==> src/rtl/mainfsm_pkg.sv <==
// Shared encodings for the multicycle main controller and the ALU decoder:
// state codes, datapath mux selects and instruction class codes.
package mainfsm_pkg;

    typedef enum logic [3:0] {
        S_FETCH    = 4'd0,
        S_DECODE   = 4'd1,
        S_MEMADR   = 4'd2,
        S_MEMREAD  = 4'd3,
        S_MEMWB    = 4'd4,
        S_MEMWRITE = 4'd5,
        S_EXECUTER = 4'd6,
        S_EXECUTEI = 4'd7,
        S_ALUWB    = 4'd8,
        S_BRANCH   = 4'd9,
        S_UNKNOWN  = 4'd10,
        S_MULSTART = 4'd11,
        S_MULWAIT  = 4'd12,
        S_MULWB    = 4'd13
    } state_t;

    localparam logic [1:0] RES_ALUOUT  = 2'b00;
    localparam logic [1:0] RES_RDATA   = 2'b01;
    localparam logic [1:0] RES_ALURES  = 2'b10;
    localparam logic [1:0] RES_MUL     = 2'b11;

    localparam logic [1:0] SRCA_REG    = 2'b00;
    localparam logic [1:0] SRCA_PC     = 2'b01;

    localparam logic [1:0] SRCB_REG    = 2'b00;
    localparam logic [1:0] SRCB_IMM    = 2'b01;
    localparam logic [1:0] SRCB_FOUR   = 2'b10;

    localparam logic [1:0] OP_DP       = 2'b00;
    localparam logic [1:0] OP_MEM      = 2'b01;
    localparam logic [1:0] OP_BR       = 2'b10;
    localparam logic [1:0] OP_ILL      = 2'b11;

endpackage

==> src/rtl/mainfsm_hs_wait_timer.sv <==
// Watchdog for wait states: counts stalled cycles in the current state and
// flags expiry on the stalled cycle that brings the count to TIMEOUT.
module wait_timer #(
    parameter int unsigned TIMEOUT = 16
) (
    input  logic clk,
    input  logic reset,
    input  logic clr,
    input  logic en,
    output logic expired
);

    localparam int unsigned CW = (TIMEOUT > 0) ? $clog2(TIMEOUT + 1) : 1;
    localparam logic [CW-1:0] LIMIT = CW'(TIMEOUT);
    localparam logic [CW-1:0] LAST  = (TIMEOUT > 0) ? CW'(TIMEOUT - 1) : '0;

    logic [CW-1:0] cnt;

    // cnt holds the number of earlier stalled cycles; it saturates at LIMIT.
    always_ff @(posedge clk or posedge reset) begin
        if (reset)
            cnt <= '0;
        else if (clr)
            cnt <= '0;
        else if (en && (cnt != LIMIT))
            cnt <= cnt + 1'b1;
    end

    assign expired = (TIMEOUT > 0) && en && (cnt >= LAST);

endmodule

==> src/rtl/mainfsm_hs.sv <==
// Multicycle CPU main control FSM with memory ready handshake, a multi-cycle
// multiply path and a watchdog that aborts any stalled wait state.
module mainfsm_hs
    import mainfsm_pkg::*;
#(
    parameter bit          MUL_EN  = 1'b1,
    parameter bit          MEM_HS  = 1'b1,
    parameter int unsigned TIMEOUT = 16
) (
    input  logic       clk,
    input  logic       reset,
    input  logic [1:0] Op,
    input  logic [5:0] Funct,
    input  logic       is_mul,
    input  logic       mem_ready,
    input  logic       mul_done,
    output logic       IRWrite,
    output logic       NextPC,
    output logic       RegW,
    output logic       MemW,
    output logic       Branch,
    output logic       AdrSrc,
    output logic       ALUOp,
    output logic [1:0] ResultSrc,
    output logic [1:0] ALUSrcA,
    output logic [1:0] ALUSrcB,
    output logic       mul_start,
    output logic       bus_err,
    output logic [3:0] state_o
);

    // Handshake: an access is presented from the first cycle of FETCH, MEMREAD
    // or MEMWRITE and held unchanged until a cycle with mem_ready=1, which
    // completes it; with MEM_HS=0 every access completes in its first cycle.
    state_t state, state_next;
    logic   rdy;
    logic   waiting;
    logic   expired;
    logic   unused_funct;

    assign rdy          = mem_ready | ~MEM_HS;
    assign unused_funct = ^Funct[4:1];
    assign state_o      = state;

    always_comb begin
        waiting = 1'b0;
        case (state)
            S_FETCH, S_MEMREAD, S_MEMWRITE: waiting = ~rdy;
            S_MULWAIT:                      waiting = ~mul_done;
            default:                        waiting = 1'b0;
        endcase
    end

    wait_timer #(.TIMEOUT(TIMEOUT)) u_wait_timer (
        .clk     (clk),
        .reset   (reset),
        .clr     (state_next != state),
        .en      (waiting),
        .expired (expired)
    );

    always_ff @(posedge clk or posedge reset) begin
        if (reset)
            state <= S_FETCH;
        else
            state <= state_next;
    end

    always_comb begin
        state_next = state;
        case (state)
            S_FETCH:    if (rdy) state_next = S_DECODE;
            S_DECODE: begin
                case (Op)
                    OP_DP: begin
                        if (is_mul && MUL_EN) state_next = S_MULSTART;
                        else if (Funct[5])    state_next = S_EXECUTEI;
                        else                  state_next = S_EXECUTER;
                    end
                    OP_MEM:  state_next = S_MEMADR;
                    OP_BR:   state_next = S_BRANCH;
                    default: state_next = S_UNKNOWN;
                endcase
            end
            S_EXECUTER: state_next = S_ALUWB;
            S_EXECUTEI: state_next = S_ALUWB;
            S_ALUWB:    state_next = S_FETCH;
            S_MEMADR:   state_next = Funct[0] ? S_MEMREAD : S_MEMWRITE;
            S_MEMREAD:  if (rdy) state_next = S_MEMWB;
            S_MEMWB:    state_next = S_FETCH;
            S_MEMWRITE: if (rdy) state_next = S_FETCH;
            S_BRANCH:   state_next = S_FETCH;
            S_MULSTART: state_next = S_MULWAIT;
            S_MULWAIT:  if (mul_done) state_next = S_MULWB;
            S_MULWB:    state_next = S_FETCH;
            default:    state_next = S_FETCH;
        endcase
        // expired implies the wait condition is unmet, so a met condition wins.
        if (expired) state_next = S_UNKNOWN;
    end

    always_comb begin
        IRWrite   = 1'b0;
        NextPC    = 1'b0;
        RegW      = 1'b0;
        MemW      = 1'b0;
        Branch    = 1'b0;
        AdrSrc    = 1'b0;
        ALUOp     = 1'b0;
        ResultSrc = RES_ALUOUT;
        ALUSrcA   = SRCA_REG;
        ALUSrcB   = SRCB_REG;
        mul_start = 1'b0;
        bus_err   = expired & ~reset;
        case (state)
            S_FETCH: begin
                IRWrite   = rdy & ~expired & ~reset;
                NextPC    = rdy & ~expired & ~reset;
                ALUSrcA   = SRCA_PC;
                ALUSrcB   = SRCB_FOUR;
                ResultSrc = RES_ALURES;
            end
            S_DECODE: begin
                ALUSrcA   = SRCA_PC;
                ALUSrcB   = SRCB_FOUR;
                ResultSrc = RES_ALURES;
            end
            S_EXECUTER: ALUOp = 1'b1;
            S_EXECUTEI: begin
                ALUSrcB = SRCB_IMM;
                ALUOp   = 1'b1;
            end
            S_ALUWB:    RegW = 1'b1;
            S_MEMADR:   ALUSrcB = SRCB_IMM;
            S_MEMREAD:  AdrSrc = 1'b1;
            S_MEMWB: begin
                RegW      = 1'b1;
                ResultSrc = RES_RDATA;
            end
            S_MEMWRITE: begin
                AdrSrc = 1'b1;
                MemW   = ~expired;
            end
            S_BRANCH: begin
                Branch    = 1'b1;
                ALUSrcB   = SRCB_IMM;
                ResultSrc = RES_ALURES;
            end
            S_MULSTART: mul_start = 1'b1;
            S_MULWB: begin
                RegW      = 1'b1;
                ResultSrc = RES_MUL;
            end
            default: ;
        endcase
    end

endmodule

==> config.mk <==
export PLATFORM = asap7
export DESIGN_NAME = mainfsm_hs
export DESIGN_NICKNAME = d
export VERILOG_FILES = /design/src/rtl/mainfsm_pkg.sv /design/src/rtl/mainfsm_hs_wait_timer.sv /design/src/rtl/mainfsm_hs.sv
export SDC_FILE = /design/constraint.sdc
export NUM_CORES = 1
export LEC_CHECK = 0
export ABC_CLOCK_PERIOD_IN_PS = 500
export BUFFER_PORTS_ARGS = -buffer_cell BUFx2_ASAP7_75t_R
export CORE_MARGIN = 1
export CORE_UTILIZATION = 54
export CORNER = BC
export CTS_BUF_LIST = BUFx4_ASAP7_75t_R BUFx8_ASAP7_75t_R
export DETAILED_ROUTE_END_ITERATION = 8
export PLACE_DENSITY = 0.83
export SLEW_MARGIN = 10
export SYNTH_ARGS = -nofsm -noshare
export SYNTH_HDL_FRONTEND = slang
export SYNTH_HIERARCHICAL = 1
export SYNTH_MINIMUM_KEEP_SIZE = 0
export SYNTH_SLANG_ARGS = --single-unit
==> constraint.sdc <==
# times in ps, capacitances in fF
create_clock -name clk -period 500 [get_ports clk]
set_clock_uncertainty 10 [all_clocks]
set_input_delay 75 -clock clk [delete_from_list [all_inputs] [get_ports clk]]
set_output_delay 75 -clock clk [all_outputs]
set_load 0.5 [all_outputs]
==> flow_summary.ini, run 1 <==
[cells_and_area]
drive_gt1_share_pct = 39.9
final_cell_area_sq_um = 17.0
area_growth_pct = 20.3
nets = 167
mostFrequentLayoutCells = 26 x BUFx2, 13 x INVx1, 13 x AND3x1, 9 x DFFASRHQNx1, 9 x TIEHIx1
final.fill_count = 163
diodes = 0
final_common_cell = BUFx2

[routing]
drtAntennaViolNets = 0
drt_iter0_drc = 28
vias_per_cell = 6.37
wl_per_cell_um = 1.57
post-route-drc-count = 0
drtPass1Iterations = 3
vias = 1203
wl_um = 297

[global_route]
overflow = 0
grt_pass1_vias = 1127
grtUsageTotal_pct = 7.51
grt_pass1_wl_um = 493
grt_max_degree = 16

[power_and_ir_drop]
comb_power_share_pct = 72.9
power.internal_w = 0.000148
p_switching_w = 0.000117
pwr-share-seq_pct = 16.6
p_per_area_nw_per_um2 = 15500
p_leak_nw = 9.88
p_sw_share_pct = 44.1
p_clk_share_pct = 10.5
ir_drop_mv = 5.81

[timing]
slew_violations = 0
fmax_mhz = 2320
finalSetupViolCount = 0
min_period_over_period_pct = 86.4
maxSlewHeadroom_pct = 70.8
worst_pin_slew_ps = 93.4
hold_violations = 0
rsz0062_at_grt = no
fin_crit_ps = 432
setup-tns-final_ps = 0

[synthesis]
ys_ff_latch = 9
postSynthAreaPerCell_sq_um = 0.113
synthCells = 125
synth.yosys.seq_area_share_pct = 24.1
netlist_area_sq_um = 14.2
ys_types = 37
ys_warn_count = 33

[worst_setup_path]
crit_family = simple AND/OR/NAND/NOR gates
crit_top_cell = AND3x1
rrSetupSlack_ps = 68
r2r-start = state_o[1]
start_kind = register
worstRegToRegCells = 14
cp_slowest_cell = DFFASRHQNx1
max_stage_delay_ps = 77
path_class = register to register
arrival_ps = 443
endpoint_kind = register
path_buf_inv = 4
r2r_end = u_wait_timer/cnt[3]
crit_fanout = 15
cp_cell_sequence = INVx3 > AND3x1 > OR2x2 > AO33x2 > INVx3 > OR5x2 > OAI21x1 > INVx1 > AND3x1 > AO22x1 > OR5x1 > OR4x1 > INVx1 > AND3x1
crit_required_ps = 511

[clock_network]
holdBufCountCts = 0
cts_buffers = 3
cts_tree = built
clk_pin_slew_worst_paths_ps = 10
cts_sinks = 9
cts_setup_buffers = 0
clk_latency_ps = 35
cts.htree.levels = 1
post_cts_resized = 0
cts_buffer_depth = 2
cts-root-buf = BUFx4

[run_status]
status = finished, final reports clean

[floorplan]
die_h_um = 7.12
start_util_pct = 57.4
ios = 32
dieArea_sq_um = 50.7
rows = 18
die_x_um = 7.12
core_sq_um = 24.7

[worst_hold_path]
hold_class = input pin to async pin

[placed_design]
dpl_cell_area_sq_um = 16.6
dp_hpwl_um = 237
place_congestion = 0.519
portBuffers = 26

[run]
drv_cap = 0
## power groups by stage
| stage | Clock (W) | Combinational (W) | Sequential (W) |
|---|---|---|---|
| CTS | 0.0000280 | 0.000193 | 0.0000441 |
| global route | 0.0000291 | 0.000201 | 0.0000450 |
| floorplan | 0 | 0.000174 | 0.0000378 |
| detailed placement | 0 | 0.000192 | 0.0000445 |
| finish | 0.0000278 | 0.000193 | 0.0000440 |
| global placement | 0 | 0.000190 | 0.0000441 |
## registers in the layout, summed over array words and instances (netlist names)
| name | flops |
|---|---|
| u_wait_timer/cnt | 5 |
| state_o | 4 |
## worst max-delay path by stage
stage                    start             endpoint  slack (ps)  depth (start not counted)
floorplan           state_o[0]  u_wait_timer/cnt[1]          91                         17
global placement    state_o[1]  u_wait_timer/cnt[3]          79                         14
detailed placement  state_o[1]  u_wait_timer/cnt[3]          76                         14
CTS                 state_o[1]  u_wait_timer/cnt[3]          73                         14
global route        state_o[1]  u_wait_timer/cnt[3]          54                         14
finish              state_o[1]  u_wait_timer/cnt[3]          68                         14
## stage by stage
step / cells / util, % / power (W) / hold slack [ps] / setup slack (ps)
after global routing: 189 / 69.1 / 0.000275 / 36.8 / 53.8
after global placement: 185 / 67.4 / 0.000234 / 40.0 / 79.2
after floorplan: 132 / - / 0.000212 / 39.1 / 91.4
after CTS: 189 / 69.1 / 0.000265 / 34.9 / 73.4
after detailed placement: 185 / 67.4 / 0.000237 / 41.5 / 75.7
final: 189 / 69.1 / 0.000265 / 34.6 / 68.1
## layout make-up
class / instances / area (sq um) / share of cell area [%]
clock buffer: 4 / 0.408 / 2.40
inverter: 17 / 0.831 / 4.88
multi-input combinational: 85 / 8.84 / 51.8
sequential: 9 / 3.41 / 20.0
tap: 36 / 1.05 / 6.16
tie: 10 / 0.437 / 2.57
timing repair buffer: 28 / 2.07 / 12.1
## Yosys cell counts, drive strengths merged
cell	n	area share, %
INV	17	5.9
AND3	13	8.0
BUF	11	6.8
AND2	9	6.0
DFFASRHQN	9	24
AO21	8	4.9
NAND2	8	5.3
AND4	5	3.6
NOR2	5	3.1
OAI21	5	4.1
OR3	5	3.1
AOI21	4	3.3
OA211	3	2.5
OR5	3	2.6
XNOR2	3	3.5
OA21	2	1.4
OR2	2	1.4
OR4	2	1.5
TIEHI	2	0.62
XOR2	2	2.3
AND5	1	0.82
AO221	1	1.0
AO22	1	0.93
AO32	1	0.82
AO33	1	1.0
OA22	1	1.0
TIELO	1	0.31
## routing by layer
metal	GRT usage (%)	vias up	wire (um)
M4	3.01	14	32
M7	0	-	0
M1	-	470	-
M2	16.4	645	107
M6	0	0	0
M3	15.2	74	149
M5	1.96	0	8
## logic make-up after synthesis
| group | synth area share [%] |
|---|---|
| other cells | 0.926 |
| simple gates | 35.5 |
| xor+xnor | 5.76 |
| buf+inv | 12.7 |
| flops | 24.1 |
| compound gates | 21.1 |
No activity file was read; power rests on OpenSTA's default activity.
==> inputs of run 2 (changes only) <==
--- a/config.mk
+++ b/config.mk
@@ -6,13 +6,15 @@
 export NUM_CORES = 1
 export LEC_CHECK = 0
 export ABC_CLOCK_PERIOD_IN_PS = 500
-export BUFFER_PORTS_ARGS = -buffer_cell BUFx2_ASAP7_75t_R
+export CELL_PAD_IN_SITES_DETAIL_PLACEMENT = 0
+export CELL_PAD_IN_SITES_GLOBAL_PLACEMENT = 1
 export CORE_MARGIN = 1
-export CORE_UTILIZATION = 54
+export CORE_UTILIZATION = 48
 export CORNER = BC
 export CTS_BUF_LIST = BUFx4_ASAP7_75t_R BUFx8_ASAP7_75t_R
 export DETAILED_ROUTE_END_ITERATION = 8
-export PLACE_DENSITY = 0.83
+export DONT_BUFFER_PORTS = 1
+export PLACE_DENSITY_LB_ADDON = 0.1
 export SLEW_MARGIN = 10
 export SYNTH_ARGS = -nofsm -noshare
 export SYNTH_HDL_FRONTEND = slang
==> run 2 against run 1 <==
Sequential power is 18% lower. Final area is 9.8% lower. Critical path depth increased by 1. Clock power is essentially flat. Hold slack worse by 13 ps. Die area grew 8.9%. Non-clock buffer count is 24 lower. Fmax up 2.6%. Setup slack better by 11 ps. Routed wire length decreased by 1.3%. Cell count fell by 12%. Power decreased by 8.0%. Highest routed layer unchanged.
==> flow_summary.ini, run 2 (synthesis gave the netlist of run 1 again) <==
[worst_setup_path]
crit_required_ps = 511
cp_num_cells = 15
cp_cell_sequence = INVx1 > NAND2x1 > AND3x1 > OR2x2 > AO33x2 > INVx3 > OR5x2 > OAI21x1 > INVx1 > AND3x1 > AO22x1 > OR5x1 > OR4x1 > INVx1 > AND3x1
start_kind = register
r2r_end = u_wait_timer/cnt[1]
path_class = register to register
worstRegToRegCells = 15
cp-startpoint = state_o[0]
crit_fanout = 13
max_stage_delay_ps = 45
r2r-start = state_o[0]
arrival_ps = 432
crit_family = simple AND/OR/NAND/NOR gates
cp_slowest_cell = OR5x2
path_buf_inv = 4
rrSetupSlack_ps = 79
endpoint_kind = register
crit_path_end = u_wait_timer/cnt[1]

[cells_and_area]
drive_gt1_share_pct = 28.7
fin_util_pct = 55.5
final_cell_area_sq_um = 15.4
nets = 143
regMostFlops = u_wait_timer/cnt
area_growth_pct = 8.54
largest_reg_flops = 5
diodes = 0
mostFrequentLayoutCells = 13 x INVx1, 13 x AND3x1, 9 x DFFASRHQNx1, 9 x TIEHIx1

[clock_network]
cts_buffer_depth = 2
post_cts_resized = 0
cts_tree = built
cts.htree.levels = 1
cts-root-buf = BUFx4
clk_pin_slew_worst_paths_ps = 10
cts_sinks = 9
holdBufCountCts = 0
clk_latency_ps = 35
cts_setup_buffers = 0
cts_buffers = 3

[worst_hold_path]
hold_class = input pin to async pin

[timing]
hold_violations = 0
min_period_over_period_pct = 84.2
finalSetupViolCount = 0
rsz0062_at_grt = no
worst_pin_slew_ps = 72.0
maxSlewHeadroom_pct = 77.5
fin_crit_ps = 421
slew_violations = 0
setup-tns-final_ps = 0
fmax_mhz = 2370

[floorplan]
ios = 32
start_util_pct = 51.2
die_h_um = 7.43
die_x_um = 7.43
dieArea_sq_um = 55.2
rows = 19
core_sq_um = 27.7

[routing]
vias_per_cell = 6.56
routed-wl-m4_um = 33
m3_length_um = 136
drtPass1Iterations = 2
wl_um = 293
post-route-drc-count = 0
wl_per_cell_um = 1.75
drtAntennaViolNets = 0
drt_iter0_drc = 25
m2_length_um = 120
vias = 1095

[placed_design]
place_congestion = 0.527
dp_hpwl_um = 225
portBuffers = 0
dpl_cell_area_sq_um = 15.0

[global_route]
grt_pass1_vias = 1023
grt_pass1_wl_um = 487
grtUsageTotal_pct = 6.54
grt_max_degree = 15
overflow = 0

[power_and_ir_drop]
p_leak_nw = 8.74
p_per_area_nw_per_um2 = 15800
ir_drop_mv = 7.42
power_w = 0.000244

[run_status]
status = finished, final reports clean

[run]
drv_cap = 0
[run 2: final cells by class]
| type | instances | area (sq um) |
|---|---|---|
| Multi-Input combinational cell | 85 | 8.84 |
| Fill cell | 175 | 12.3 |
| Timing Repair Buffer | 4 | 0.350 |
| Inverter | 17 | 0.831 |
| Sequential cell | 9 | 3.41 |
| Tie cell | 10 | 0.437 |
| Clock buffer | 4 | 0.408 |
| Tap cell | 38 | 1.11 |
[run 2: where the power goes]
part           switching [W]  total (W)  leakage, nW  internal, W
Combinational      0.0000966   0.000180         7.50    0.0000830
Clock             0.00000913  0.0000281        0.304    0.0000189
Sequential        0.00000603  0.0000359        0.936    0.0000299
[run 2: how the worst min path moves through the flow]
stage                             start             endpoint  slack [ps]  depth (start not counted)
finish                            reset  u_wait_timer/cnt[2]          21                          1
floorplan           u_wait_timer/cnt[3]  u_wait_timer/cnt[3]          39                          2
CTS                               reset  u_wait_timer/cnt[2]          22                          1
detailed placement  u_wait_timer/cnt[3]  u_wait_timer/cnt[3]          41                          2
global placement    u_wait_timer/cnt[3]  u_wait_timer/cnt[3]          40                          2
global route                      reset  u_wait_timer/cnt[2]          22                          1
[run 2: layer usage]
metal | vias up | track usage [%] | part of all wire (%)
M1 | 422 | - | -
M2 | 603 | 15.5 | 41
M3 | 60 | 12.1 | 46
M4 | 10 | 3.84 | 11
M5 | 0 | 0.591 | 1.4
M6 | 0 | 0 | 0
M7 | - | 0 | 0
[run 2: per-stage QoR]
step | std cells | setup WS, ps | hold WS [ps]
2_1_floorplan | 132 | 91.4 | 39.1
3_3_place_gp | 163 | 90.2 | 40.0
3_5_place_dp | 163 | 87.1 | 40.8
4_1_cts | 167 | 84.9 | 21.8
5_1_grt | 167 | 71.1 | 22.1
6_report | 167 | 78.9 | 21.3
[run 2: worst register-to-register path, stage delays in order (launching register included)]
cell and delay, ps:
DFFASRHQNx1 42, INVx1 32, NAND2x1 23, AND3x1 20, OR2x2 15, AO33x2 25, INVx3 10, OR5x2 46
OAI21x1 22, INVx1 24, AND3x1 16, AO22x1 17, OR5x1 33, OR4x1 33, INVx1 18, AND3x1 22
==> inputs of run 3 (changes only) <==
--- a/config.mk
+++ b/config.mk
@@ -5,7 +5,7 @@
 export SDC_FILE = /design/constraint.sdc
 export NUM_CORES = 1
 export LEC_CHECK = 0
-export ABC_CLOCK_PERIOD_IN_PS = 500
+export ABC_CLOCK_PERIOD_IN_PS = 425
 export CELL_PAD_IN_SITES_DETAIL_PLACEMENT = 0
 export CELL_PAD_IN_SITES_GLOBAL_PLACEMENT = 1
 export CORE_MARGIN = 1
==> constraint.sdc (replaced) <==
# times in ps, capacitances in fF
create_clock -name clk -period 425 [get_ports clk]
set_clock_uncertainty 10 [all_clocks]
set_input_delay 63.75 -clock clk [delete_from_list [all_inputs] [get_ports clk]]
set_output_delay 63.75 -clock clk [all_outputs]
set_load 0.5 [all_outputs]
==> run 3 against run 2 <==
Fmax grew 9.6%. Non-clock buffer count grew 3. Via count grew 1.1%. Global-route usage grew 0.10 points. Critical endpoint is now u_wait_timer/cnt[3]. Utilization grew 0.95 points. Highest routed layer unchanged. Cell count grew 1.8%. Critical path depth shrank 1. Sequential cell count is the same. Clock power grew 17%. Register-to-register slack lost 38 ps. First-iteration DRC count shrank 32%.
==> flow_summary.ini, run 3 (synthesis gave the netlist of run 1 again) <==
[run_status]
status = finished, final reports clean

[cells_and_area]
drive_gt1_share_pct = 30.3
largest_reg_flops = 5
area_growth_pct = 10.4
final_cell_count_no_fill = 170
fin_util_pct = 56.5
regMostFlops = u_wait_timer/cnt
mostFrequentLayoutCells = 13 x INVx1, 13 x AND3x1, 9 x DFFASRHQNx1, 9 x TIEHIx1
diodes = 0
nets = 146

[timing]
fmax_mhz = 2600
rsz0062_at_grt = no
min_period_over_period_pct = 90.4
fin_crit_ps = 384
finalSetupViolCount = 0
hold_violations = 0
worst_pin_slew_ps = 52.5
slew_violations = 0
maxSlewHeadroom_pct = 83.6
setup-tns-final_ps = 0

[power_and_ir_drop]
ir_drop_mv = 6.35
p_per_area_nw_per_um2 = 18600
p_leak_nw = 8.99

[worst_setup_path]
arrival_ps = 395
start_kind = register
crit_required_ps = 436
path_buf_inv = 4
crit_family = simple AND/OR/NAND/NOR gates
endpoint_kind = register
path_class = register to register
crit_top_cell = AND3x1
crit_fanout = 9
max_stage_delay_ps = 61
cp_cell_sequence = INVx3 > AND3x1 > OR2x2 > AO33x2 > INVx3 > OR5x2 > OAI21x1 > INVx1 > AND3x1 > AO22x1 > OR5x1 > OR4x1 > INVx1 > AND3x1
cp_slowest_cell = DFFASRHQNx1

[placed_design]
dp_hpwl_um = 233
place_congestion = 0.531
dp_cells = 166
portBuffers = 0

[global_route]
grt_max_degree = 15
grt_pass1_wl_um = 491
overflow = 0
grt_pass1_vias = 1044
grtUsageTotal_pct = 6.64

[clock_network]
cts-root-buf = BUFx4
post_cts_resized = 0
holdBufCountCts = 0
cts_sinks = 9
cts.htree.levels = 1
cts_tree = built
cts_buffer_depth = 2
cts_setup_buffers = 0
clk_latency_ps = 35
cts_buffers = 3
clk_pin_slew_worst_paths_ps = 10

[floorplan]
ios = 32
die_x_um = 7.43
rows = 19
core_sq_um = 27.7
die_h_um = 7.43
start_util_pct = 51.2
dieArea_sq_um = 55.2

[routing]
drtAntennaViolNets = 0
drt_iter0_drc = 17
vias = 1107
vias_per_cell = 6.51
drtPass1Iterations = 2
wl_um = 288
post-route-drc-count = 0
wl_per_cell_um = 1.69

[run]
drv_cap = 0

[worst_hold_path]
hold_class = input pin to async pin
## run 3: final timing paths
kind / start / endpoint / slack (ps) / depth (start not counted)
worst max-delay path: state_o[1] / u_wait_timer/cnt[3] / 41 / 14
worst min-delay path: reset / u_wait_timer/cnt[4] / 10 / 1
worst max register to register: state_o[1] / u_wait_timer/cnt[3] / 41 / 14
worst min register to register: u_wait_timer/cnt[3] / u_wait_timer/cnt[3] / 42 / 2
max in group asynchronous: reset / state_o[3] / 384 / 1
min in group clk: u_wait_timer/cnt[3] / u_wait_timer/cnt[3] / 42 / 2
## run 3: metal layers
metal  part of all wire, %  routed length [um]  GRT usage, %  vias up
M5                     2.1                   6          1.33        0
M1                       -                   -             -      428
M2                      39                 112          15.1      607
M6                       0                   0             0        0
M3                      44                 126          11.7       62
M7                       0                   0             0        -
M4                      15                  43          4.64       10
## run 3: power by group
| group | switching [W] | internal (W) |
|---|---|---|
| registers | 0.0000102 | 0.0000351 |
| logic | 0.000110 | 0.000102 |
| clock network | 0.0000107 | 0.0000223 |
| total | 0.000131 | 0.000159 |
## run 3: metrics by stage
step | power [W] | setup WS [ps] | hold slack (ps) | cell area [sq um]
detailed placement | 0.000258 | 44.4 | 41.1 | 15.2
CTS | 0.000292 | 42.3 | 9.80 | 15.6
global route | 0.000303 | 32.3 | 10.2 | 15.6
global placement | 0.000257 | 44.3 | 40.1 | 15.2
floorplan | 0.000249 | 16.4 | 39.1 | 14.5
finish | 0.000290 | 40.8 | 10.2 | 15.6
## run 3: area by class of cell
class	count	area, sq um
sequential	9	3.41
multi-input combinational	85	8.84
fill	174	12.1
inverter	17	0.831
clock buffer	4	0.408
timing repair buffer	7	0.612
tie	10	0.437
tap	38	1.11
